This design was run with a modified .lib file in place of the original IHP SG13G2 PDK's. Gate delays, capacitances and power were changed (see the excerpt below), so these are not the results of the original IHP SG13G2. The PDK's .lef, .gds and wire RC files are unchanged.

**config.mk**
```make
export PLATFORM = ihp-sg13g2
export DESIGN_NAME = wb_daq_sample_writer_flat
export DESIGN_NICKNAME = d
export VERILOG_FILES = /design/src/rtl/wb_daq_sample_writer_if.sv /design/src/rtl/wb_daq_sample_writer.sv /design/src/flat_wrapper.sv
export SDC_FILE = /design/constraint.sdc
export NUM_CORES = 1
export LEC_CHECK = 0
export BUFFER_PORTS_ARGS = -buffer_cell sg13g2_buf_2
export CAP_MARGIN = 20
export CELL_PAD_IN_SITES_DETAIL_PLACEMENT = 1
export CELL_PAD_IN_SITES_GLOBAL_PLACEMENT = 1
export CORE_AREA = 18 18 568 297
export CTS_CLUSTER_DIAMETER = 60
export DETAILED_ROUTE_END_ITERATION = 10
export DIE_AREA = 0 0 586 315
export LIB_FILES = /design/modified/sg13g2_stdcell_typ_1p20V_25C.lib
export PLACE_DENSITY = 0.48
export SYNTH_ARGS = -nofsm -noshare
export SYNTH_HDL_FRONTEND = slang
export SYNTH_SLANG_ARGS = --single-unit
export TNS_END_PERCENT = 30
```
**constraint.sdc**
```tcl
create_clock -name wb_clk -period 6 [get_ports wb_clk]
set_input_delay 1.5 -clock wb_clk [delete_from_list [all_inputs] [get_ports wb_clk]]
set_output_delay 1.5 -clock wb_clk [all_outputs]
set_load 0.01 [all_outputs]
```
**src/rtl/wb_daq_sample_writer_if.sv**
```systemverilog
// Wishbone classic master/slave bundle used by the DAQ sample writer.
interface wb_daq_sample_writer_if;
  logic [31:0] adr_o;
  logic [31:0] dat_o;
  logic [3:0]  sel_o;
  logic        we_o;
  logic        cyc_o;
  logic        stb_o;
  logic [2:0]  cti_o;
  logic [1:0]  bte_o;
  logic [31:0] dat_i;
  logic        ack_i;
  logic        err_i;
  logic        rty_i;

  modport master (
    output adr_o, dat_o, sel_o, we_o, cyc_o, stb_o, cti_o, bte_o,
    input  dat_i, ack_i, err_i, rty_i
  );

  modport slave (
    input  adr_o, dat_o, sel_o, we_o, cyc_o, stb_o, cti_o, bte_o,
    output dat_i, ack_i, err_i, rty_i
  );
endinterface

```
**src/rtl/wb_daq_sample_writer.sv**
```systemverilog
// Packs pairs of 16-bit ADC samples into 32-bit words and writes them to RAM over Wishbone.
// A small word buffer absorbs bus latency; rty re-issues the same beat, err aborts the run.
module wb_daq_sample_writer #(
  parameter int FIFO_DEPTH = 8,
  parameter int ADDR_STEP  = 4
) (
  input  logic        wb_clk,
  input  logic        wb_rst,
  input  logic        start,
  input  logic [31:0] base_addr,
  input  logic [15:0] word_count,
  input  logic        sample_valid,
  input  logic [15:0] sample_data,
  output logic        busy,
  output logic        done,
  output logic        overflow,
  output logic        bus_error,
  wb_daq_sample_writer_if.master wb_master
);

  localparam int          AW       = $clog2(FIFO_DEPTH);
  localparam logic [AW:0] FULL_LVL = (AW+1)'(FIFO_DEPTH);
  localparam logic [AW:0] ONE_LVL  = (AW+1)'(1);
  localparam logic [31:0] STEP     = 32'(ADDR_STEP);

  typedef enum logic [2:0] {IDLE, FETCH, WRITE, RETRY, FINISH} state_t;
  state_t state, state_nxt;

  logic [31:0] base_q;
  logic [15:0] count_q, packed_q, acked_q;
  logic        half_q;
  logic [15:0] lo_q;
  logic        push_q;
  logic [31:0] word_q;

  logic [31:0]   mem [FIFO_DEPTH];
  logic [AW-1:0] wr_ptr, rd_ptr;
  logic [AW:0]   level;

  logic start_ok, accepting, take, full, pop, push_ok, avail, flush;
  logic unused_dat;

  assign start_ok   = start && !busy;
  assign accepting  = busy && (packed_q < count_q);
  assign take       = sample_valid && accepting;
  assign full       = (level == FULL_LVL);
  assign pop        = (state == FETCH);
  // A pop in the same cycle frees the slot, so a full buffer still accepts.
  assign push_ok    = push_q && (!full || pop);
  // Counting the in-flight push lets the writer leave IDLE one cycle earlier.
  assign avail      = (level != '0) || push_q;
  assign flush      = (state == WRITE) && wb_master.err_i;
  assign unused_dat = ^wb_master.dat_i;

  assign done            = (state == FINISH);
  assign wb_master.cyc_o = (state == WRITE);
  assign wb_master.stb_o = (state == WRITE);
  assign wb_master.we_o  = (state == WRITE);
  assign wb_master.sel_o = {4{state == WRITE}};
  assign wb_master.cti_o = 3'b000;
  assign wb_master.bte_o = 2'b00;

  always_comb begin
    state_nxt = state;
    case (state)
      IDLE: begin
        if (busy) begin
          if (acked_q == count_q) state_nxt = FINISH;
          else if (avail)         state_nxt = FETCH;
        end
      end
      FETCH: state_nxt = WRITE;
      WRITE: begin
        if (wb_master.err_i) begin
          state_nxt = FINISH;
        end else if (wb_master.ack_i) begin
          if ((acked_q + 16'd1) == count_q) state_nxt = FINISH;
          else if (avail)                   state_nxt = FETCH;
          else                              state_nxt = IDLE;
        end else if (wb_master.rty_i) begin
          state_nxt = RETRY;
        end
      end
      RETRY:   state_nxt = WRITE;
      FINISH:  state_nxt = IDLE;
      default: state_nxt = IDLE;
    endcase
  end

  always_ff @(posedge wb_clk) begin
    if (push_ok) mem[wr_ptr] <= word_q;
  end

  always_ff @(posedge wb_clk) begin
    if (wb_rst) begin
      state           <= IDLE;
      base_q          <= '0;
      count_q         <= '0;
      packed_q        <= '0;
      acked_q         <= '0;
      half_q          <= 1'b0;
      lo_q            <= '0;
      push_q          <= 1'b0;
      word_q          <= '0;
      wr_ptr          <= '0;
      rd_ptr          <= '0;
      level           <= '0;
      busy            <= 1'b0;
      overflow        <= 1'b0;
      bus_error       <= 1'b0;
      wb_master.adr_o <= '0;
      wb_master.dat_o <= '0;
    end else begin
      state  <= state_nxt;
      push_q <= take && half_q;
      if (take) begin
        if (half_q) word_q <= {sample_data, lo_q};
        else        lo_q   <= sample_data;
        half_q <= !half_q;
      end

      if (flush || start_ok) begin
        wr_ptr <= '0;
        rd_ptr <= '0;
        level  <= '0;
      end else begin
        if (push_ok) wr_ptr <= wr_ptr + AW'(1);
        if (pop)     rd_ptr <= rd_ptr + AW'(1);
        if (push_ok && !pop)      level <= level + ONE_LVL;
        else if (!push_ok && pop) level <= level - ONE_LVL;
      end

      if (push_ok && !flush) packed_q <= packed_q + 16'd1;
      if (push_q && !push_ok) overflow <= 1'b1;

      if (pop) begin
        wb_master.dat_o <= mem[rd_ptr];
        wb_master.adr_o <= base_q + 32'(acked_q) * STEP;
      end

      if ((state == WRITE) && wb_master.ack_i && !wb_master.err_i)
        acked_q <= acked_q + 16'd1;
      if (flush) bus_error <= 1'b1;
      if (state_nxt == FINISH) busy <= 1'b0;

      if (start_ok) begin
        base_q    <= base_addr;
        count_q   <= word_count;
        packed_q  <= '0;
        acked_q   <= '0;
        half_q    <= 1'b0;
        push_q    <= 1'b0;
        overflow  <= 1'b0;
        bus_error <= 1'b0;
        busy      <= 1'b1;
      end
    end
  end

endmodule

```
**src/flat_wrapper.sv**
```systemverilog
// flat-port wrapper written by rule: the top's interface ports become plain ports
module wb_daq_sample_writer_flat 
#(
  parameter int FIFO_DEPTH = 8,
  parameter int ADDR_STEP  = 4
)
  (wb_clk, wb_rst, start, base_addr, word_count, sample_valid, sample_data, busy, done, overflow, bus_error, wb_master_adr_o, wb_master_dat_o, wb_master_sel_o, wb_master_we_o, wb_master_cyc_o, wb_master_stb_o, wb_master_cti_o, wb_master_bte_o, wb_master_dat_i, wb_master_ack_i, wb_master_err_i, wb_master_rty_i);
  wb_daq_sample_writer_if wb_master_i ();
  input  logic wb_clk;
  input  logic wb_rst;
  input  logic start;
  input  logic [31:0] base_addr;
  input  logic [15:0] word_count;
  input  logic sample_valid;
  input  logic [15:0] sample_data;
  output logic busy;
  output logic done;
  output logic overflow;
  output logic bus_error;
  output wire logic [$bits(wb_master_i.adr_o)-1:0] wb_master_adr_o;
  output wire logic [$bits(wb_master_i.dat_o)-1:0] wb_master_dat_o;
  output wire logic [$bits(wb_master_i.sel_o)-1:0] wb_master_sel_o;
  output wire logic [$bits(wb_master_i.we_o)-1:0] wb_master_we_o;
  output wire logic [$bits(wb_master_i.cyc_o)-1:0] wb_master_cyc_o;
  output wire logic [$bits(wb_master_i.stb_o)-1:0] wb_master_stb_o;
  output wire logic [$bits(wb_master_i.cti_o)-1:0] wb_master_cti_o;
  output wire logic [$bits(wb_master_i.bte_o)-1:0] wb_master_bte_o;
  input wire logic [$bits(wb_master_i.dat_i)-1:0] wb_master_dat_i;
  input wire logic [$bits(wb_master_i.ack_i)-1:0] wb_master_ack_i;
  input wire logic [$bits(wb_master_i.err_i)-1:0] wb_master_err_i;
  input wire logic [$bits(wb_master_i.rty_i)-1:0] wb_master_rty_i;
  assign wb_master_adr_o = wb_master_i.adr_o;
  assign wb_master_dat_o = wb_master_i.dat_o;
  assign wb_master_sel_o = wb_master_i.sel_o;
  assign wb_master_we_o = wb_master_i.we_o;
  assign wb_master_cyc_o = wb_master_i.cyc_o;
  assign wb_master_stb_o = wb_master_i.stb_o;
  assign wb_master_cti_o = wb_master_i.cti_o;
  assign wb_master_bte_o = wb_master_i.bte_o;
  assign wb_master_i.dat_i = wb_master_dat_i;
  assign wb_master_i.ack_i = wb_master_ack_i;
  assign wb_master_i.err_i = wb_master_err_i;
  assign wb_master_i.rty_i = wb_master_rty_i;
  wb_daq_sample_writer #(.FIFO_DEPTH(FIFO_DEPTH), .ADDR_STEP(ADDR_STEP)) u_core (.wb_clk(wb_clk), .wb_rst(wb_rst), .start(start), .base_addr(base_addr), .word_count(word_count), .sample_valid(sample_valid), .sample_data(sample_data), .busy(busy), .done(done), .overflow(overflow), .bus_error(bus_error), .wb_master(wb_master_i));
endmodule
```
**ihp-sg13g2_excerpts/config.mk**
```make
# Excerpt of ihp-sg13g2/config.mk
# The design's config.mk overrides what is set with ?=.
export DONT_USE_CELLS += \
sg13g2_lgcp_1 \
sg13g2_sighold \
sg13g2_slgcp_1 \
sg13g2_dfrbp_2
export CORE_MARGIN ?= 17.5
export PLACE_DENSITY ?= 0.65
export MIN_ROUTING_LAYER    ?= Metal2
export MAX_ROUTING_LAYER    ?= Metal5
```
**ihp-sg13g2_excerpts/tech.lef**
```lef
# Excerpt of ihp-sg13g2/lef/sg13g2_tech.lef
LAYER Metal2
  TYPE ROUTING ;
  DIRECTION VERTICAL ;
  PITCH 0.48 ;
  WIDTH 0.20 ;
END Metal2
LAYER Metal3
  TYPE ROUTING ;
  DIRECTION HORIZONTAL ;
  PITCH 0.42 ;
  WIDTH 0.20 ;
END Metal3
LAYER Metal4
  TYPE ROUTING ;
  DIRECTION VERTICAL ;
  PITCH 0.48 ;
  WIDTH 0.20 ;
END Metal4
LAYER Metal5
  TYPE ROUTING ;
  DIRECTION HORIZONTAL ;
  PITCH 0.42 ;
  WIDTH 0.20 ;
END Metal5
# Excerpt of ihp-sg13g2/lef/sg13g2_stdcell.lef
SITE CoreSite
  CLASS CORE ;
  SIZE 0.48 BY 3.78 ;
END CoreSite
```
**ihp-sg13g2_excerpts/setRC.tcl**
```tcl
# Excerpt of ihp-sg13g2/setRC.tcl
# kohm/um and pF/um, for estimates until the routed wires are extracted.
set_layer_rc -layer Metal2 -resistance 2.53519E-03 -capacitance 1.69121E-04
set_layer_rc -layer Metal3 -resistance 1.54329E-03 -capacitance 1.82832E-04
set_layer_rc -layer Metal4 -resistance 6.31424E-04 -capacitance 1.66454E-04
set_layer_rc -layer Metal5 -resistance 6.84051E-04 -capacitance 8.57431E-05
set_wire_rc -signal -resistance 2.07259E-03 -capacitance 1.73072E-04
set_wire_rc -clock -resistance 2.48603E-03 -capacitance 1.44812E-04
```
**ihp-sg13g2_excerpts/modified/cells.lib**
```liberty
/* modified .lib (not the original values) */
/* An excerpt, not the whole library; the values are the modified ones that the flow read. It holds,
   for a selection of cell families, the type with the most total area after synthesis of the first
   run. It also covers part of the worst setup path after layout of the first run. Some of that
   path's arcs have their delay table, with only the index points near the path's slews and loads.
   Of an arc's conditions, only those that set its delay on the path are kept. The other tables are
   samples, cut to their first index points. Other cells, attributes and tables are omitted. */
/* /design/modified/sg13g2_stdcell_typ_1p20V_25C.lib (modified) */
library (sg13g2_stdcell_typ_1p20V_25C) {
  delay_model : table_lookup;
  capacitive_load_unit (1,pf);
  leakage_power_unit : "1pW";
  time_unit : "1ns";
  voltage_unit : "1V";
  nom_voltage : 1.2;
  power_lut_template (POWER_7x7ds1) {
    variable_1 : input_transition_time;
    variable_2 : total_output_net_capacitance;
  }
  lu_table_template (TIMING_DELAY_7x7ds1) {
    variable_1 : input_net_transition;
    variable_2 : total_output_net_capacitance;
  }
  power_lut_template (passive_POWER_7x1ds1) {
    variable_1 : input_transition_time;
  }
  cell (sg13g2_a21oi_1) {
    area : 9.072;
    cell_leakage_power : 132.793;
    pin (Y) {
      direction : "output";
      function : "!((A1*A2)+B1)";
    }
    pin (A1) {
      direction : "input";
      capacitance : 0.00295364;
      rise_capacitance : 0.0029262;
      fall_capacitance : 0.00298108;
    }
    pin (A2) {
      direction : "input";
      capacitance : 0.0029885;
      rise_capacitance : 0.0030339;
      fall_capacitance : 0.0029431;
    }
    pin (B1) {
      direction : "input";
      capacitance : 0.00282072;
      rise_capacitance : 0.00288982;
      fall_capacitance : 0.00275163;
    }
  }
  cell (sg13g2_a221oi_1) {
    area : 14.5152;
    pin (Y) {
      direction : "output";
      function : "!((A1*A2)+(B1*B2)+C1)";
      timing () {
        related_pin : "A1";
        timing_sense : negative_unate;
        timing_type : combinational;
        when : "(A2 * B1 * !B2 * !C1)";
        cell_rise (TIMING_DELAY_7x7ds1) {
          index_1 ("0.0186, 0.0966, 0.174");
          index_2 ("0.001, 0.0234, 0.039");
          values ( \
            "0.0993147, 0.285836, 0.413777", \
            "0.125677, 0.314154, 0.442413", \
            "0.143974, 0.3355, 0.464032" \
          );
        }
      }
    }
    pin (A1) {
      direction : "input";
      capacitance : 0.00290722;
      rise_capacitance : 0.00288242;
      fall_capacitance : 0.00293201;
    }
    pin (A2) {
      direction : "input";
      capacitance : 0.00294242;
      rise_capacitance : 0.00298974;
      fall_capacitance : 0.00289511;
    }
    pin (B1) {
      direction : "input";
      capacitance : 0.00286604;
      rise_capacitance : 0.00285789;
      fall_capacitance : 0.00287419;
    }
    pin (B2) {
      direction : "input";
      capacitance : 0.00296018;
      rise_capacitance : 0.00302354;
      fall_capacitance : 0.00289682;
    }
    pin (C1) {
      direction : "input";
      capacitance : 0.00279878;
      rise_capacitance : 0.0028747;
      fall_capacitance : 0.00272286;
    }
  }
  cell (sg13g2_and2_1) {
    area : 9.072;
    cell_leakage_power : 149.995;
    pin (X) {
      direction : "output";
      function : "(A*B)";
      timing () {
        related_pin : "B";
        timing_sense : positive_unate;
        timing_type : combinational;
        cell_fall (TIMING_DELAY_7x7ds1) {
          index_1 ("0.0186, 0.0966");
          index_2 ("0.001, 0.0234");
          values ( \
            "0.0614448, 0.117965", \
            "0.0973659, 0.155017" \
          );
        }
      }
    }
    pin (A) {
      direction : "input";
      capacitance : 0.00244086;
      rise_capacitance : 0.0024426;
      fall_capacitance : 0.00243911;
    }
    pin (B) {
      direction : "input";
      capacitance : 0.00243468;
      rise_capacitance : 0.00248592;
      fall_capacitance : 0.00238343;
    }
  }
  cell (sg13g2_buf_1) {
    area : 7.2576;
    cell_leakage_power : 78.3251;
    pin (X) {
      direction : "output";
      function : "A";
      timing () {
        related_pin : "A";
        timing_sense : positive_unate;
        timing_type : combinational;
        cell_rise (TIMING_DELAY_7x7ds1) {
          index_1 ("0.0966, 0.174, 0.3294");
          index_2 ("0.0234, 0.039, 0.0648, 0.108");
          values ( \
            "0.155197, 0.20059, 0.275278, 0.400425", \
            "0.17761, 0.222917, 0.29773, 0.42271", \
            "0.210812, 0.256033, 0.330509, 0.455342" \
          );
        }
      }
      internal_power () {
        related_pin : "A";
        rise_power (POWER_7x7ds1) {
          index_1 ("0.0186, 0.0966, 0.174");
          index_2 ("0.001, 0.0234, 0.039");
          values ( \
            "0.00451439, 0.00483829, 0.00482997", \
            "0.00430001, 0.0045655, 0.00462617", \
            "0.00433002, 0.00452478, 0.00453159" \
          );
        }
      }
    }
    pin (A) {
      direction : "input";
      capacitance : 0.00165227;
      rise_capacitance : 0.00167369;
      fall_capacitance : 0.00163086;
    }
  }
  cell (sg13g2_dfrbpq_1) {
    area : 48.9888;
    cell_leakage_power : 413.518;
    pin (Q) {
      direction : "output";
      function : "IQ";
      timing () {
        related_pin : "CLK";
        timing_sense : non_unate;
        timing_type : rising_edge;
        cell_rise (TIMING_DELAY_7x7ds1) {
          index_1 ("0.0186, 0.0966, 0.174");
          index_2 ("0.001, 0.0234");
          values ( \
            "0.196953, 0.279161", \
            "0.244293, 0.327225", \
            "0.276636, 0.359415" \
          );
        }
      }
    }
    pin (CLK) {
      direction : "input";
      capacitance : 0.0025758;
      rise_capacitance : 0.0027615;
      fall_capacitance : 0.00235916;
      internal_power () {
        rise_power (passive_POWER_7x1ds1) {
          index_1 ("0.0186, 0.0966");
          values ( \
            "0.00751182, 0.00724914" \
          );
        }
      }
    }
    pin (D) {
      direction : "input";
      capacitance : 0.00132025;
      rise_capacitance : 0.00131086;
      fall_capacitance : 0.00132964;
    }
    pin (RESET_B) {
      direction : "input";
      capacitance : 0.00473059;
      rise_capacitance : 0.00473983;
      fall_capacitance : 0.00472289;
    }
    ff (IQ,IQN) {
      clear : "RESET_B'";
      clocked_on : "CLK";
      next_state : "D";
    }
  }
  cell (sg13g2_inv_1) {
    area : 5.4432;
    cell_leakage_power : 39.062;
    pin (Y) {
      direction : "output";
      function : "!(A)";
      timing () {
        related_pin : "A";
        timing_sense : negative_unate;
        timing_type : combinational;
        cell_rise (TIMING_DELAY_7x7ds1) {
          index_1 ("0.0186, 0.0966");
          index_2 ("0.001, 0.0234");
          values ( \
            "0.0166574, 0.0687665", \
            "0.0322651, 0.103177" \
          );
        }
      }
    }
    pin (A) {
      direction : "input";
      capacitance : 0.00220794;
      rise_capacitance : 0.00224778;
      fall_capacitance : 0.0021681;
    }
  }
  cell (sg13g2_mux2_1) {
    area : 18.144;
    cell_leakage_power : 285.753;
    pin (X) {
      direction : "output";
      function : "(!S*A0)+(S*A1)";
      timing () {
        related_pin : "S";
        timing_sense : negative_unate;
        timing_type : combinational;
        when : "(A0 * !A1)";
        cell_fall (TIMING_DELAY_7x7ds1) {
          index_1 ("0.0966, 0.174");
          index_2 ("0.001, 0.0234");
          values ( \
            "0.165112, 0.228477", \
            "0.185535, 0.248787" \
          );
        }
      }
      internal_power () {
        related_pin : "S";
        rise_power (POWER_7x7ds1) {
          index_1 ("0.0186, 0.0966");
          index_2 ("0.001, 0.0234, 0.039");
          values ( \
            "0.00481069, 0.00501241, 0.00502698", \
            "0.00476228, 0.00495377, 0.00498472" \
          );
        }
      }
    }
    pin (A0) {
      direction : "input";
      capacitance : 0.00241908;
      rise_capacitance : 0.00245602;
      fall_capacitance : 0.00238213;
    }
    pin (A1) {
      direction : "input";
      capacitance : 0.00250961;
      rise_capacitance : 0.0025464;
      fall_capacitance : 0.00247282;
    }
    pin (S) {
      direction : "input";
      capacitance : 0.00439377;
      rise_capacitance : 0.00443403;
      fall_capacitance : 0.00435351;
    }
  }
  cell (sg13g2_nand2_1) {
    area : 7.2576;
    cell_leakage_power : 56.8719;
    pin (Y) {
      direction : "output";
      function : "!(A*B)";
    }
    pin (A) {
      direction : "input";
      capacitance : 0.00210673;
      rise_capacitance : 0.00213718;
      fall_capacitance : 0.00207628;
    }
    pin (B) {
      direction : "input";
      capacitance : 0.00217403;
      rise_capacitance : 0.0022601;
      fall_capacitance : 0.00208795;
    }
  }
  cell (sg13g2_nand2b_1) {
    area : 9.072;
    pin (Y) {
      direction : "output";
      function : "!(!A_N*B)";
      timing () {
        related_pin : "A_N";
        timing_sense : positive_unate;
        timing_type : combinational;
        cell_rise (TIMING_DELAY_7x7ds1) {
          index_1 ("0.174, 0.3294, 0.6408");
          index_2 ("0.039, 0.0648");
          values ( \
            "0.303467, 0.404221", \
            "0.347973, 0.448052", \
            "0.412373, 0.512379" \
          );
        }
      }
    }
    pin (A_N) {
      direction : "input";
      capacitance : 0.00163679;
      rise_capacitance : 0.00165863;
      fall_capacitance : 0.00161495;
    }
    pin (B) {
      direction : "input";
      capacitance : 0.00220852;
      rise_capacitance : 0.00229491;
      fall_capacitance : 0.00212214;
    }
  }
  cell (sg13g2_nor2_1) {
    area : 7.2576;
    cell_leakage_power : 80.4358;
    pin (Y) {
      direction : "output";
      function : "!(A+B)";
      timing () {
        related_pin : "A";
        timing_sense : negative_unate;
        timing_type : combinational;
        cell_fall (TIMING_DELAY_7x7ds1) {
          index_1 ("0.0966, 0.174, 0.3294");
          index_2 ("0.001, 0.0234");
          values ( \
            "0.046293, 0.110922", \
            "0.0598616, 0.142781", \
            "0.0780217, 0.190845" \
          );
        }
      }
    }
    pin (A) {
      direction : "input";
      capacitance : 0.00276702;
      rise_capacitance : 0.00274108;
      fall_capacitance : 0.00279295;
    }
    pin (B) {
      direction : "input";
      capacitance : 0.00265634;
      rise_capacitance : 0.00272342;
      fall_capacitance : 0.00258926;
    }
  }
  cell (sg13g2_o21ai_1) {
    area : 9.072;
    cell_leakage_power : 82.316;
    pin (Y) {
      direction : "output";
      function : "!((A1+A2)*B1)";
      timing () {
        related_pin : "A1";
        timing_sense : negative_unate;
        timing_type : combinational;
        cell_rise (TIMING_DELAY_7x7ds1) {
          index_1 ("0.0186, 0.0966");
          index_2 ("0.001, 0.0234, 0.039");
          values ( \
            "0.0875624, 0.292951, 0.433589", \
            "0.124906, 0.335402, 0.47641" \
          );
        }
      }
    }
    pin (A1) {
      direction : "input";
      capacitance : 0.00293325;
      rise_capacitance : 0.00301384;
      fall_capacitance : 0.00285266;
    }
    pin (A2) {
      direction : "input";
      capacitance : 0.00290632;
      rise_capacitance : 0.00306896;
      fall_capacitance : 0.00274368;
    }
    pin (B1) {
      direction : "input";
      capacitance : 0.00279238;
      rise_capacitance : 0.00287067;
      fall_capacitance : 0.00271409;
    }
  }
  cell (sg13g2_or2_1) {
    area : 9.072;
    cell_leakage_power : 101.108;
    pin (X) {
      direction : "output";
      function : "(A+B)";
      timing () {
        related_pin : "A";
        timing_sense : positive_unate;
        timing_type : combinational;
        cell_rise (TIMING_DELAY_7x7ds1) {
          index_1 ("0.0186, 0.0966");
          index_2 ("0.001, 0.0234");
          values ( \
            "0.0529847, 0.115001", \
            "0.0879186, 0.150426" \
          );
        }
      }
    }
    pin (A) {
      direction : "input";
      capacitance : 0.00264156;
      rise_capacitance : 0.00263145;
      fall_capacitance : 0.00265166;
    }
    pin (B) {
      direction : "input";
      capacitance : 0.00245792;
      rise_capacitance : 0.00251339;
      fall_capacitance : 0.00240244;
    }
  }
  cell (sg13g2_tiehi) {
    area : 7.2576;
    cell_leakage_power : 45.8722;
    pin (L_HI) {
      direction : "output";
      function : "1";
    }
  }
  cell (sg13g2_xnor2_1) {
    area : 14.5152;
    cell_leakage_power : 120.756;
    pin (Y) {
      direction : "output";
      function : "!(A^B)";
      timing () {
        related_pin : "A";
        timing_sense : non_unate;
        timing_type : combinational;
        cell_rise (TIMING_DELAY_7x7ds1) {
          index_1 ("0.0186, 0.0966");
          index_2 ("0.001, 0.0234");
          values ( \
            "0.0685391, 0.234883", \
            "0.103242, 0.275415" \
          );
        }
      }
    }
    pin (A) {
      direction : "input";
      capacitance : 0.00556557;
      rise_capacitance : 0.00559843;
      fall_capacitance : 0.00553271;
    }
    pin (B) {
      direction : "input";
      capacitance : 0.00503743;
      rise_capacitance : 0.00505851;
      fall_capacitance : 0.00501634;
    }
  }
}
```
The following results are with the modified .lib, not the original.
Cells and area after synthesis of the first run, for the excerpt's cell types
{"cell_type": "dfrbpq_1", "count": 466, "area_um2": 22828.8}
{"cell_type": "mux2_1", "count": 326, "area_um2": 5914.9}
{"cell_type": "buf_1", "count": 207, "area_um2": 1502.3}
{"cell_type": "nand2_1", "count": 181, "area_um2": 1313.6}
{"cell_type": "nor2_1", "count": 155, "area_um2": 1124.9}
{"cell_type": "a21oi_1", "count": 117, "area_um2": 1061.4}
{"cell_type": "xnor2_1", "count": 55, "area_um2": 798.3}
{"cell_type": "o21ai_1", "count": 64, "area_um2": 580.6}
{"cell_type": "and2_1", "count": 50, "area_um2": 453.6}
{"cell_type": "nand2b_1", "count": 22, "area_um2": 199.6}
{"cell_type": "inv_1", "count": 30, "area_um2": 163.3}
{"cell_type": "a221oi_1", "count": 8, "area_um2": 116.1}
{"cell_type": "or2_1", "count": 7, "area_um2": 63.5}
{"cell_type": "tiehi", "count": 1, "area_um2": 7.3}
{"cell_type": "types not in the excerpt (24)", "count": 369, "area_um2": 6023.4}
{"cell_type": "all cells", "count": 2058, "area_um2": 42151.7}

Slew, load and delay along the final worst setup path of the first run
Extracted parasitics: loads include the wires, and delays are computed at the effective capacitance, not at the whole load.
{"block": "layout_path_start", "path_type": "input-to-reg", "input_arrival_ns": 1.5000}
{"cell_type": "buf_2", "arc": "A to X", "edges": "fall to fall", "wire_delay_in_ns": 0.0000, "in_slew_ns": 0.0001, "fanout": 1, "load_cap_pF": 0.0165, "cell_delay_ns": 0.0759}
{"cell_type": "nand4_1", "arc": "B to Y", "edges": "fall to rise", "wire_delay_in_ns": 0.0004, "in_slew_ns": 0.0381, "fanout": 3, "load_cap_pF": 0.0152, "cell_delay_ns": 0.1133}
{"cell_type": "nor2_1", "arc": "A to Y", "edges": "rise to fall", "wire_delay_in_ns": 0.0004, "in_slew_ns": 0.1562, "fanout": 1, "load_cap_pF": 0.0048, "cell_delay_ns": 0.0702}
{"cell_type": "a221oi_1", "arc": "A1 to Y", "edges": "fall to rise", "wire_delay_in_ns": 0.0000, "in_slew_ns": 0.0451, "fanout": 5, "load_cap_pF": 0.0365, "cell_delay_ns": 0.4019}
{"cell_type": "nand2b_1", "arc": "A_N to Y", "edges": "rise to rise", "wire_delay_in_ns": 0.0018, "in_slew_ns": 0.4680, "fanout": 8, "load_cap_pF": 0.0443, "cell_delay_ns": 0.3966}
{"cell_type": "buf_1", "arc": "A to X", "edges": "rise to rise", "wire_delay_in_ns": 0.0002, "in_slew_ns": 0.2761, "fanout": 8, "load_cap_pF": 0.0546, "cell_delay_ns": 0.2889}
{"cell_type": "buf_1", "arc": "A to X", "edges": "rise to rise", "wire_delay_in_ns": 0.0013, "in_slew_ns": 0.2365, "fanout": 7, "load_cap_pF": 0.0376, "cell_delay_ns": 0.2320}
{"cell_type": "buf_1", "arc": "A to X", "edges": "rise to rise", "wire_delay_in_ns": 0.0000, "in_slew_ns": 0.1656, "fanout": 4, "load_cap_pF": 0.0298, "cell_delay_ns": 0.1935}
{"cell_type": "mux2_1", "arc": "S to X", "edges": "rise to fall", "wire_delay_in_ns": 0.0003, "in_slew_ns": 0.1331, "fanout": 1, "load_cap_pF": 0.0034, "cell_delay_ns": 0.1814}
{"cell_type": "and2_1", "arc": "B to X", "edges": "fall to fall", "wire_delay_in_ns": 0.0000, "in_slew_ns": 0.0352, "fanout": 1, "load_cap_pF": 0.0025, "cell_delay_ns": 0.0728}
{"block": "layout_path_end", "arrival_time_ns": 3.5310, "t_required_ns": 6.1680, "path_slack_ns": 2.6370}

The following results are with the modified .lib, not the original.
==> summary.md, run 1 <==
| Metric | Value |
|---|---|
| Status | complete, but fails checks |
| Failing checks | max-fanout violations |
| Cell Int Power | 4.614 mW |
| Yosys warns | 1 |
| ANT nets after route | 0 |
| Core area | 0.1517 mm2 |
| Sink Count | 466 |
| GRT Util Overall | 6.599% |
| Row cnt | 73 |
| Hold_buf cts | 0 |
| Root Buffer | buf_16 |
| Critical Path Sink Type | register |
| Total gr overflow | 0 |
| Metal3 WL | 50.75 mm |
| Sw frac | 19.11% |
| Synthesis-stage register bit count | 466 |
| Fin. max-slew vios | 0 |
| Final Wtd Congestion | 0.4532 |
| Gate Count Post-Synth | 2058 |
| Initial Utilization | 27.79% |
| Setup-failing EPs final | 0 |
| Die area | 0.1846 mm2 |
| Vias in the first global route | 17480 |
| HPWL Detailed | 72.78 mm |
| Die W | 586 um |
| Resize count post-CTS | 0 |
| Min Hold Slack | 0.3297 ns |
| Sequential cell area fraction in the yosys report | 54.16% |
| Initial antenna violation count | 0 |
| Crit Path Category | in2reg |
| Final #Nets | 2775 |
| Unrepaired setup endpoints after global routing | false |
| Finished Cell Area | 0.04986 mm2 |
| Layout area overhead | 18.29% |
| CTS buffer count | 81 |
| Type of origin of the critical path | input pin |
| First-pass GRT wire length | 138.7 mm |
| Psw | 1.091 mW |
| Metal4 wire length | 499 um |
| Max cap viols | 0 |
| CTS H-tree lvls | 4 |
| Maximum vdd ir drop | 1.817 mV |
| Seq pwr share | 51.2% |
| Leakage power | 5116 nW |
| Placed cell areas | 0.04582 mm2 |
| Clk pin slew, worst setup/hold paths | 0.03 ns |
| Largest net degree at the start of global routing | 17 |
| Combinational power share | 3.1% |
| Max layer used | Metal4 |
| Via density | 5.645 |
| Setup Skew | 0.01557 ns |
| Fin crit share | 56.05% |
| Worst setup margin | 2.637 ns |
| DRT Pass-1 Iters | 4 |
| PortBufs | 145 |
| Worst EP arrival | 3.53 ns |
| TritonCTS clock tree | built |
| Post-route minimum period | 3.363 ns |
| RR Startpoint | u_core.acked_q[0] |
| Slew margin rel. | 65.37% |
| IO Count | 183 |
| Clock network fraction of total power | 45.7% |
| Iteration-0 DRC Markers | 366 |
| Setup TNS | 0 ns |
| Avg Inst Size Synth | 20.48 um2 |
| Cell variety after synth | 38 |
| Final core occ | 32.88% |
| FF-to-FF setup slack | 2.92 ns |
| Die height | 315 um |
| Worst Min Path Start | u_core.state[2] |
| Crit path launch | sample_valid |
| Hold Path Class | reg2reg |
| N_taps | 0 |
| Post-DR wirelength/cell | 34.82 um |
| Via count | 15168 |
| Post-CTS setup buffers | 0 |
| Dpl ws | 2.157 ns |
| Critical path data required time | 6.17 ns |
| Most frequent cells in the layout | 466 x dfrbpq_1, 466 x tiehi, 326 x mux2_1 |
| Number of remaining DRC errors | 0 |
| Layout cell share with drive strength beyond 1 | 9.565% |
| Worst-Skew Late Latency | 0.33 ns |
| Length of routed wiring on Metal2 | 42.32 mm |
| Final Hold Viols | 0 |
| Max clock buf depth | 3 |
| Post-Syn Area | 0.04215 mm2 |
| Post-Route WL | 93.57 mm |
| Max-fanout violation count | 1 |
| PwrDens | 114.5 mW/mm2 |
| Antenna cells | 0 |
| Peak Freq | 297.4 MHz |
| Crit Path Max Fanout | 8 |
| Slew of the pin with the lowest slew margin | 0.8682 ns |
==> cell usage after synthesis <==
cell        n  area share [%]
a21o_1      9            0.27
xor2_1     48             1.7
nor3_2      1           0.039
inv_4       1           0.026
nor2_2      4            0.10
a22oi_1    11            0.28
or4_1       3            0.10
tielo       1           0.017
dfrbpq_1  466              54
tiehi       1           0.017
buf_8      20             1.1
nor2_1    155             2.7
nand4_1    19            0.49
nor2b_1    17            0.37
a21oi_2     4            0.14
a21oi_1   117             2.5
o21ai_1    64             1.4
nand2_2     3           0.077
or3_1       2           0.060
mux4_1     64             5.8
and4_1      4            0.14
buf_1     207             3.6
and3_2      1           0.030
nand2_1   181             3.1
a221oi_1    8            0.28
xnor2_1    55             1.9
nand3_1    48             1.0
and2_1     50             1.1
mux2_1    326              14
nor3_1     49             1.1
nor4_1      4            0.10
or2_1       7            0.15
nand3b_1    6            0.18
nand2b_1   22            0.47
inv_1      30            0.39
buf_4       7            0.24
buf_2      37            0.80
and3_1      6            0.18
==> cell families (layout without fill, tap and decap cells) <==
logic type | Yosys count | after routing | synth area share [%]
multiplexers | 390 | 390 | 19.82
other | 2 | 471 | 0.03444
buffers and inverters | 302 | 462 | 6.134
XOR/XNOR | 103 | 103 | 3.547
AO/OA/AOI/OAI | 213 | 213 | 4.863
flip-flops | 466 | 466 | 54.16
AND/OR/NAND/NOR | 582 | 582 | 11.45
==> per-layer routing <==
| metal | up-vias | GRT usage (%) |
|---|---|---|
| Metal1 | 8174 | - |
| Metal2 | 6936 | 13.20 |
| Metal3 | 58 | 13.08 |
| Metal4 | 0 | 0.04543 |
| Metal5 | - | 0 |
==> sequential cells by signal, indices dropped and copies added (netlist names) <==
name and count:
u_core.busy 1, u_core.wb_master.adr_o 32, u_core.count_q 16, u_core.rd_ptr 3
u_core.mem 256, u_core.state 3, u_core.push_q 1, u_core.packed_q 16
u_core.level 4, u_core.bus_error 1, u_core.word_q 32, u_core.lo_q 16
u_core.acked_q 16, u_core.overflow 1, u_core.base_q 32, u_core.wr_ptr 3
u_core.wb_master.dat_o 32, u_core.half_q 1
==> metrics by stage <==
stage          power [mW]  cells
6_report            5.710   2687
2_1_floorplan       3.053   2527
3_3_place_gp        3.121   2589
4_1_cts             5.771   2687
5_1_grt             5.934   2687
3_5_place_dp        3.124   2589
==> worst paths after layout <==
path / to / cells after the start
max reg2reg: u_core.wb_master.adr_o[31] / 10
max: u_core.word_q[20] / 10
min: u_core.state[1] / 1
min reg2reg: u_core.state[1] / 1
==> area by class of cell <==
cell class,count,area [um2]
multi-input combinational,1288,16720
timing repair buffer,333,2680
inverter,31,174.2
fill,10350,101800
clock inverter,6,65.32
sequential,466,22830
tie,471,3418
clock buffer,92,3972
==> worst max-delay path, cell delays in order <==
cell and delay [ns]:
buf_2 0.08, nand4_1 0.11, nor2_1 0.07, a221oi_1 0.40, nand2b_1 0.40, buf_1 0.29
buf_1 0.23, buf_1 0.19, mux2_1 0.18, and2_1 0.07
==> power groups by stage <==
| stage | registers, mW | clock network, mW | logic, mW |
|---|---|---|---|
| CTS | 2.93 | 2.67 | 0.176 |
| detailed placement | 2.95 | 0 | 0.175 |
| finish | 2.92 | 2.61 | 0.176 |
| global placement | 2.95 | 0 | 0.173 |
| global route | 2.93 | 2.80 | 0.208 |
| floorplan | 2.92 | 0 | 0.129 |
No activity file was read; power rests on OpenSTA's default activity.
==> run 2, diff against run 1 <==
- ABC_AREA: default -> 1
- CORE_AREA: 18 18 568 297 -> 18 18 562 294
- DIE_AREA: 0 0 586 315 -> 0 0 580 312
- PLACE_DENSITY: 0.48 -> 0.5
- clock period: 6 -> 3.5 ns (I/O delays scaled with it)
The following results are with the modified .lib, not the original.
==> run 2 against run 1 <==
  * The flow still finishes with violations (max-fanout violations)
  * Wire length grew 13%
  * Area after synthesis decreased by 2.1%
  * Sequential power increased by 73%
  * First-iteration DRC count increased by 68%
  * Clock-buffer cell count is 2 higher
  * Critical endpoint is now u_core.busy
  * Cell area about the same
  * Global-route usage up 0.97 points
  * Hold slack gained 0.0054 ns
==> summary.md, run 2 <==
| Metric | Value |
|---|---|
| Finished Cell Area | 0.04985 mm2 (was 0.04986 mm2) |
| CP bufs+invs | 2 (was 4) |
| Fillers | 10652 (was 10350) |
| Iteration-0 DRC Markers | 616 (was 366) |
| Number of remaining DRC errors | 0 (unchanged) |
| Placed Cells | 3306 (was 2589) |
| Layout area overhead | 20.79% (was 18.29%) |
| Max clock buf depth | 3 (unchanged) |
| First-pass GRT wire length | 158.5 mm (was 138.7 mm) |
| Synth cell count leaders | 749 x nor2_1, 466 x dfrbpq_1, 413 x a21oi_1, 227 x buf_1, 215 x nor3_1 (was 466 x dfrbpq_1, 326 x mux2_1, 207 x buf_1, 181 x nand2_1, 155 x nor2_1) |
| Mux share of post-synthesis cell area | 0% (was 19.82%) |
| RR Startpoint | u_core.acked_q[0] (unchanged) |
| Crit-path max cell delay | 0.32 ns (was 0.40 ns) |
| Dpl ws | 0.7975 ns (was 2.157 ns) |
| Post-Syn Area | 0.04127 mm2 (was 0.04215 mm2) |
| Slew margin rel. | 63.37% (was 65.37%) |
| Core area | 0.1479 mm2 (was 0.1517 mm2) |
| Worst Min Path Start | u_core.bus_error (was u_core.state[2]) |
| Die area | 0.1810 mm2 (was 0.1846 mm2) |
| Maximum vdd ir drop | 2.926 mV (was 1.817 mV) |
| Via count | 19011 (was 15168) |
| Max layer used | Metal4 (unchanged) |
| Largest register FFs | 256 (unchanged) |
| Type of origin of the critical path | register (was input pin) |
| Fin. max-slew vios | 0 (unchanged) |
| ANT nets after route | 0 (unchanged) |
| Total gr overflow | 0 (unchanged) |
| Most frequent cells in the layout | 749 x nor2_1, 466 x dfrbpq_1, 466 x tiehi (was 466 x dfrbpq_1, 466 x tiehi, 326 x mux2_1) |
| Final Wtd Congestion | 0.4666 (was 0.4532) |
| Worst EP arrival | 2.85 ns (was 3.53 ns) |
| Initial Utilization | 27.91% (was 27.79%) |
| Simple-Gate Fraction of Synth Area | 24.22% (was 11.45%) |
| Row cnt | 72 (was 73) |
| Final core occ | 33.71% (was 32.88%) |
| Avg Inst Size Synth | 15.35 um2 (was 20.48 um2) |
| Setup-failing EPs final | 0 (unchanged) |
| Post-CTS setup buffers | 0 (unchanged) |
| Vias in the first global route | 20980 (was 17480) |
| Crit path launch | u_core.acked_q[0] (was sample_valid) |
| Design Power | 9.824 mW (was 5.710 mW) |
| Metal4 wire length | 580 um (was 499 um) |
| Hold path endpoint | u_core.bus_error (was u_core.state[1]) |
| R2R depth | 21 (was 10) |
| Post-route minimum period | 2.672 ns |
| Fin crit share | 76.35% |
| Die height | 312 um (was 315 um) |
| DRT Pass-1 Iters | 4 (unchanged) |
| Top cell by count, worst path | nor2_2 (was buf_1) |
| Reg with most FFs | u_core.mem (unchanged) |
| Non-Filler Instances | 3401 (was 2687) |
| Setup Skew | 0.01609 ns (was 0.01557 ns) |
| Die W | 580 um (was 586 um) |
| Antenna cells | 0 (unchanged) |
| R2r endpoint | u_core.busy (was u_core.wb_master.adr_o[31]) |
| Max-fanout violation count | 1 (unchanged) |
| Sequential cell area fraction in the yosys report | 55.32% (was 54.16%) |
| IO Count | 183 (unchanged) |
| Post-DR wirelength/cell | 31.00 um (was 34.82 um) |
| Layout cell share with drive strength beyond 1 | 8.586% (was 9.565%) |
| Min Hold Slack | 0.3351 ns (was 0.3297 ns) |
| Leakage power | 4812 nW (was 5116 nW) |
| Worst-Skew Late Latency | 0.32 ns (was 0.33 ns) |
| GRT Util Overall | 7.565% (was 6.599%) |
| Largest net degree at the start of global routing | 17 (unchanged) |
| Via density | 5.590 (was 5.645) |
| Root Buffer | buf_16 (unchanged) |
| Crit Path Max Fanout | 7 (was 8) |
| Final #Nets | 3489 (was 2775) |
| TritonCTS clock tree | built (unchanged) |
| Main combinational cell family by area after synthesis | simple AND/OR/NAND/NOR gates (was multiplexers) |
| Worst setup margin | 0.8276 ns (was 2.637 ns) |
| Top delay family on crit path | simple AND/OR/NAND/NOR gates (was buffers and inverters) |
| Placed cell areas | 0.04592 mm2 (was 0.04582 mm2) |
| Sink Count | 466 (unchanged) |
| Synth area leaders | dfrbpq_1 55%, nor2_1 13%, a21oi_1 9.1% (was dfrbpq_1 54%, mux2_1 14%, mux4_1 5.8%) |
| Final Hold Viols | 0 (unchanged) |
| Metal3 WL | 56.38 mm (was 50.75 mm) |
| CTS buffer count | 78 (was 81) |
| Clk pin slew, worst setup/hold paths | 0.03 ns (about the same) |
| Post-synth top area share | 55.32% (was 54.16%) |
| CP max stage cell | dfrbpq_1 (was a221oi_1) |
| Yosys warns | 1 (unchanged) |
| Xor/xnor share of the synthesized area | 1.231% (was 3.547%) |
| Initial antenna violation count | 0 (unchanged) |
| Hold_buf cts | 0 (unchanged) |
| Length of routed wiring on Metal2 | 48.49 mm (was 42.32 mm) |
| Resize count post-CTS | 0 (unchanged) |
| Gate Count Post-Synth | 2689 (was 2058) |
| PwrDens | 197.1 mW/mm2 (was 114.5 mW/mm2) |
| Leading area contributor after synthesis | dfrbpq_1 (unchanged) |
| Commonest non-fill, non-tap cell in the layout | nor2_1 |
| Peak Freq | 374.2 MHz |
| Critical path data required time | 3.67 ns (was 6.17 ns) |
| Post-Route WL | 105.4 mm (was 93.57 mm) |
| Cell variety after synth | 34 (was 38) |
| Unrepaired setup endpoints after global routing | false (unchanged) |
| Setup TNS | 0 ns (unchanged) |
| HPWL Detailed | 84.11 mm (was 72.78 mm) |
| Slew of the pin with the lowest slew margin | 0.9184 ns (was 0.8682 ns) |
| PortBufs | 145 (unchanged) |
| Max cap viols | 0 (unchanged) |
| Crit Path Category | reg2reg (was in2reg) |
| Synthesis-stage register bit count | 466 (unchanged) |
| Failing checks | max-fanout violations (unchanged) |
| FF-to-FF setup slack | 0.83 ns (was 2.92 ns) |
| Top-count cell post-synth | nor2_1 (was dfrbpq_1) |
| N_taps | 0 (unchanged) |
| Hold Path Class | reg2reg (unchanged) |
| Worst Hold Path Cells | 2 (was 1) |
| Compound-Gate Fraction of Synth Area | 11.88% (was 4.863%) |
| Ys flop type | dfrbpq_1 (unchanged) |
| Crit path cell chain | nand3_1 > nor2_2 > inv_2 > nor2_2 > inv_2 > nor2_2 > nand2_2 > nor3_2 > nand2_2 > nor3_2 > nand2_2 > nor3_2 > nor2_1 > nor3_1 > nand2_2 > nor2_2 > nor2b_1 > nor2_2 > nor3_1 > nor2_2 > nor2_1 (was buf_2 > nand4_1 > nor2_1 > a221oi_1 > nand2b_1 > buf_1 > buf_1 > buf_1 > mux2_1 > and2_1) |
| Status | complete, but fails checks (unchanged) |
| Critical Path Sink Type | register (unchanged) |
| CTS H-tree lvls | 4 (unchanged) |
[run 2: cell count changes in the layout (fill, tap and decap cells not counted), moves of 49 or more]
| cell | previous run | this run |
|---|---|---|
| mux2_1 | 326 | 0 |
| a21oi_1 | 117 | 413 |
| nor3_1 | 49 | 215 |
| mux4_1 | 64 | 0 |
| nor2_1 | 155 | 749 |
| nor4_1 | 4 | 65 |
| nor2b_1 | 17 | 97 |
| nand2_1 | 181 | 28 |
| inv_1 | 30 | 206 |
| and2_1 | 50 | 1 |
[run 2: how the worst max path moves through the flow]
stage	cells past startpoint	slack, ns	endpoint
finish	21	0.83	u_core.busy
CTS	21	0.88	u_core.busy
global route	20	0.64	u_core.state[2]
global placement	18	0.84	u_core.packed_q[15]
detailed placement	18	0.80	u_core.packed_q[15]
floorplan	17	1.22	u_core.packed_q[15]
[run 2: layout make-up]
type	count	area, um2	area share (%)
repair buffers	388	3094	6.205
tie cells	471	3418	6.857
clock inverters	1	10.89	0.02184
inverters	213	1176	2.358
multi-input cells	1768	15400	30.90
flip-flops and latches	466	22830	45.79
clock buffers	94	3921	7.865
[run 2: logic make-up after synthesis]
group                     after synthesis
xor gates and xnor gates               35
other                                   2
DFF                                   466
buffers and inverters                 453
AOI/OAI and AO/OA                     512
and+or+nand+nor                      1221
[run 2: tightest hold or removal path, cell delays in order (launching register included)]
cell      delay, ns
dfrbpq_1       0.21
inv_1          0.03
a21oi_1        0.05
[run 2: power by group]
part           internal, mW  switching (mW)  total, mW
clock network          2.81            1.58       4.39
registers              5.01          0.0595       5.06
logic                 0.109           0.258      0.367
[run 2: per-layer routing]
metal	global-route usage (%)	vias to the layer above
Metal4	0.01145	0
Metal5	0	-
Metal2	15.30	8784
Metal3	14.89	104
Metal1	-	10123
==> run 3, diff against run 2 <==
- ABC_AREA: 1 -> 0
- CORE_AREA: 18 18 562 294 -> 18 18 568 297
- DIE_AREA: 0 0 580 312 -> 0 0 586 315
- clock period: 3.5 -> 2.2 ns (I/O delays scaled with it)
The following results are with the modified .lib, not the original.
==> run 3 against run 2 <==
  * The run ends with max-fanout violations, negative setup slack unresolved
  * Die area up 2.0%
  * First-iteration DRC count down 12%
  * Flip-flop and latch count unchanged
  * Cell area up 5.4%
  * Clock skew up 0.0057 ns
  * Wire length down 8.7%
  * Sequential share of layout area down 2.3 points
  * Sequential power up 57%
  * Setup slack worse by 0.90 ns
  * Critical path depth up 3
  * Critical endpoint is now u_core.wb_master.adr_o[9]
  * Largest cell class unchanged
  * Largest power group is now the clock network
  * Highest routed layer is now Metal5
==> summary.md, run 3 (same netlist as run 1, synthesis figures left out) <==
| Metric | Value |
|---|---|
| Sink Count | 466 (unchanged) |
| Largest register FFs | 256 (unchanged) |
| Status | complete, but fails checks (unchanged) |
| Die height | 315 um (was 312 um) |
| Core area | 0.1517 mm2 (was 0.1479 mm2) |
| FF+latch area | 0.02284 mm2 (was 0.02283 mm2) |
| Maximum vdd ir drop | 17.25 mV (was 2.926 mV) |
| Max clock buf depth | 3 (unchanged) |
| Slew of the pin with the lowest slew margin | 0.5944 ns (was 0.9184 ns) |
| Most frequent cells in the layout | 466 x tiehi, 458 x dfrbpq_1, 326 x mux2_1 (was 749 x nor2_1, 466 x dfrbpq_1, 466 x tiehi) |
| Leakage power | 4996 nW (was 4812 nW) |
| GRT Util Overall | 6.737% (was 7.565%) |
| Die W | 586 um (was 580 um) |
| Clk pin slew, worst setup/hold paths | 0.03 ns (about the same) |
| Setup Skew | 0.02180 ns (was 0.01609 ns) |
| Fillers | 10307 (was 10652) |
| Sw frac | 19.15% (was 19.30%) |
| IO Count | 183 (unchanged) |
| Fin. max-slew vios | 0 (unchanged) |
| Via count | 16043 (was 19011) |
| ANT nets after route | 0 (unchanged) |
| Antenna cells | 0 (unchanged) |
| R2R depth | 24 (was 21) |
| Slew margin rel. | 76.29% (was 63.37%) |
| Max-fanout violation count | 1 (unchanged) |
| Area of the multi-input gates | 0.01684 mm2 (was 0.01540 mm2) |
| Worst setup margin | -0.07172 ns (was 0.8276 ns) |
| Combinational power share | 3.3% (was 3.7%) |
| Final Wtd Congestion | 0.4606 (was 0.4666) |
| Post-route minimum period | 2.272 ns (was 2.672 ns) |
| Iteration-0 DRC Markers | 545 (was 616) |
| PortBufs | 145 (unchanged) |
| Die area | 0.1846 mm2 (was 0.1810 mm2) |
| Root Buffer | buf_16 (unchanged) |
| PwrDens | 321.0 mW/mm2 (was 197.1 mW/mm2) |
| Layout area overhead | 24.65% (was 20.79%) |
| Largest net degree at the start of global routing | 17 (unchanged) |
| N_taps | 0 (unchanged) |
| Vias in the first global route | 18210 (was 20980) |
| Type of origin of the critical path | register (unchanged) |
| Hold Path Class | reg2reg (unchanged) |
| Reg with most FFs | u_core.mem (unchanged) |
| CTS H-tree lvls | 4 (unchanged) |
| Post-Route WL | 96.26 mm (was 105.4 mm) |
| Row cnt | 73 (was 72) |
| Setup-failing EPs final | 13 (was 0) |
| Post-DR wirelength/cell | 33.29 um (was 31.00 um) |
| Layout cell share with drive strength beyond 1 | 13.21% (was 8.586%) |
| Crit Path Category | reg2reg (unchanged) |
| Psw | 3.230 mW (was 1.896 mW) |
| Worst-Skew Late Latency | 0.34 ns (was 0.32 ns) |
| TritonCTS clock tree | built (unchanged) |
| Commonest non-fill, non-tap cell in the layout | tiehi (was nor2_1) |
| Seq pwr share | 47.2% (was 51.6%) |
| Failing checks | max-fanout violations, negative setup slack (was max-fanout violations) |
| Fin crit share | 103.3% (was 76.35%) |
| Cell Int Power | 13.63 mW (was 7.923 mW) |
| Final core occ | 34.64% (was 33.71%) |
| Dpl ws | -0.2385 ns (was 0.7975 ns) |
| First-pass GRT wire length | 142.3 mm (was 158.5 mm) |
| Max cap viols | 0 (unchanged) |
| Clock network fraction of total power | 49.5% (was 44.7%) |
| Worst Hold Path Cells | 2 (unchanged) |
| Worst EP arrival | 2.43 ns (was 2.85 ns) |
| Initial antenna violation count | 0 (unchanged) |
| Via density | 5.547 (was 5.590) |
| Initial Utilization | 27.79% (was 27.91%) |
| Critical path data required time | 2.36 ns (was 3.67 ns) |
| CTS buffer count | 83 (was 78) |
| Peak Freq | 440.2 MHz (was 374.2 MHz) |
| Final Hold Viols | 0 (unchanged) |
| Critical Path Sink Type | register (unchanged) |
| HPWL Detailed | 74.18 mm (was 84.11 mm) |
| Min Hold Slack | 0.3475 ns (was 0.3351 ns) |
| Unrepaired setup endpoints after global routing | true (was false) |
| Number of remaining DRC errors | 0 (unchanged) |
| Total gr overflow | 0 (unchanged) |
| Crit Path Max Fanout | 3 (was 7) |
| Final #Nets | 2960 (was 3489) |
| DRT Pass-1 Iters | 5 (was 4) |
[run 3: worst max-delay path: stages (launching register included)]
cell and delay, ns:
dfrbpq_2 0.25, xor2_1 0.15, buf_1 0.10, buf_1 0.06, buf_1 0.07, buf_1 0.07, buf_1 0.06, buf_1 0.06
buf_2 0.08, buf_2 0.07, buf_1 0.07, buf_1 0.07, buf_1 0.07, buf_1 0.07, buf_2 0.08, buf_1 0.06
buf_1 0.07, buf_1 0.08, buf_8 0.07, buf_1 0.06, buf_1 0.07, buf_1 0.09, xnor2_1 0.13, nor2_2 0.05
nor3_2 0.07
[run 3: layout make-up]
| type | count | share of cell area [%] |
|---|---|---|
| Clock buffer | 114 | 9.258 |
| Clock inverter | 6 | 0.1381 |
| Inverter | 31 | 0.3315 |
| Multi-Input combinational cell | 1288 | 32.04 |
| Sequential cell | 466 | 43.48 |
| Tie cell | 471 | 6.506 |
| Timing Repair Buffer | 516 | 8.246 |
[run 3: worst paths after layout]
check	from	to	slack (ns)
setup / recovery	u_core.acked_q[7]	u_core.wb_master.adr_o[9]	-0.07
hold / removal	u_core.wb_master.dat_o[17]	u_core.wb_master.dat_o[17]	0.35
setup reg to reg	u_core.acked_q[7]	u_core.wb_master.adr_o[9]	-0.07
hold reg to reg	u_core.wb_master.dat_o[17]	u_core.wb_master.dat_o[17]	0.35
[run 3: repair_timing]
action,4_1_cts,5_1_grt
endpoints found under the setup margin,47,83
pin swaps,20,50
resized for setup,15,57
hold buffers,0,0
setup buffers,34,26
[run 3: stage by stage]
step                cell area [um2]  setup TNS [ns]  std cells  total power [mW]
finish                        52540         -0.4898       2892             16.87
global route                  52540          -6.437       2892             17.50
CTS                           52100         -0.2003       2872             17.00
detailed placement            46850          -3.318       2718             8.543
global placement              46850          -3.698       2718             8.532
floorplan                     45560               0       2527             8.327
[run 3: per-layer routing]
layer | GRT usage (%) | wire length [um] | vias up
Metal5 | 0 | 21 | -
Metal4 | 0.04770 | 582 | 4
Metal3 | 13.13 | 50810 | 110
Metal2 | 13.76 | 44850 | 7339
Metal1 | - | - | 8590
[run 3: power by group through the flow]
stage	clock, mW	combinational [mW]	sequential [mW]
floorplan	0	0.352	7.98
global placement	0	0.506	8.03
detailed placement	0	0.514	8.03
CTS	8.50	0.529	7.96
global route	8.88	0.645	7.97
finish	8.34	0.559	7.96
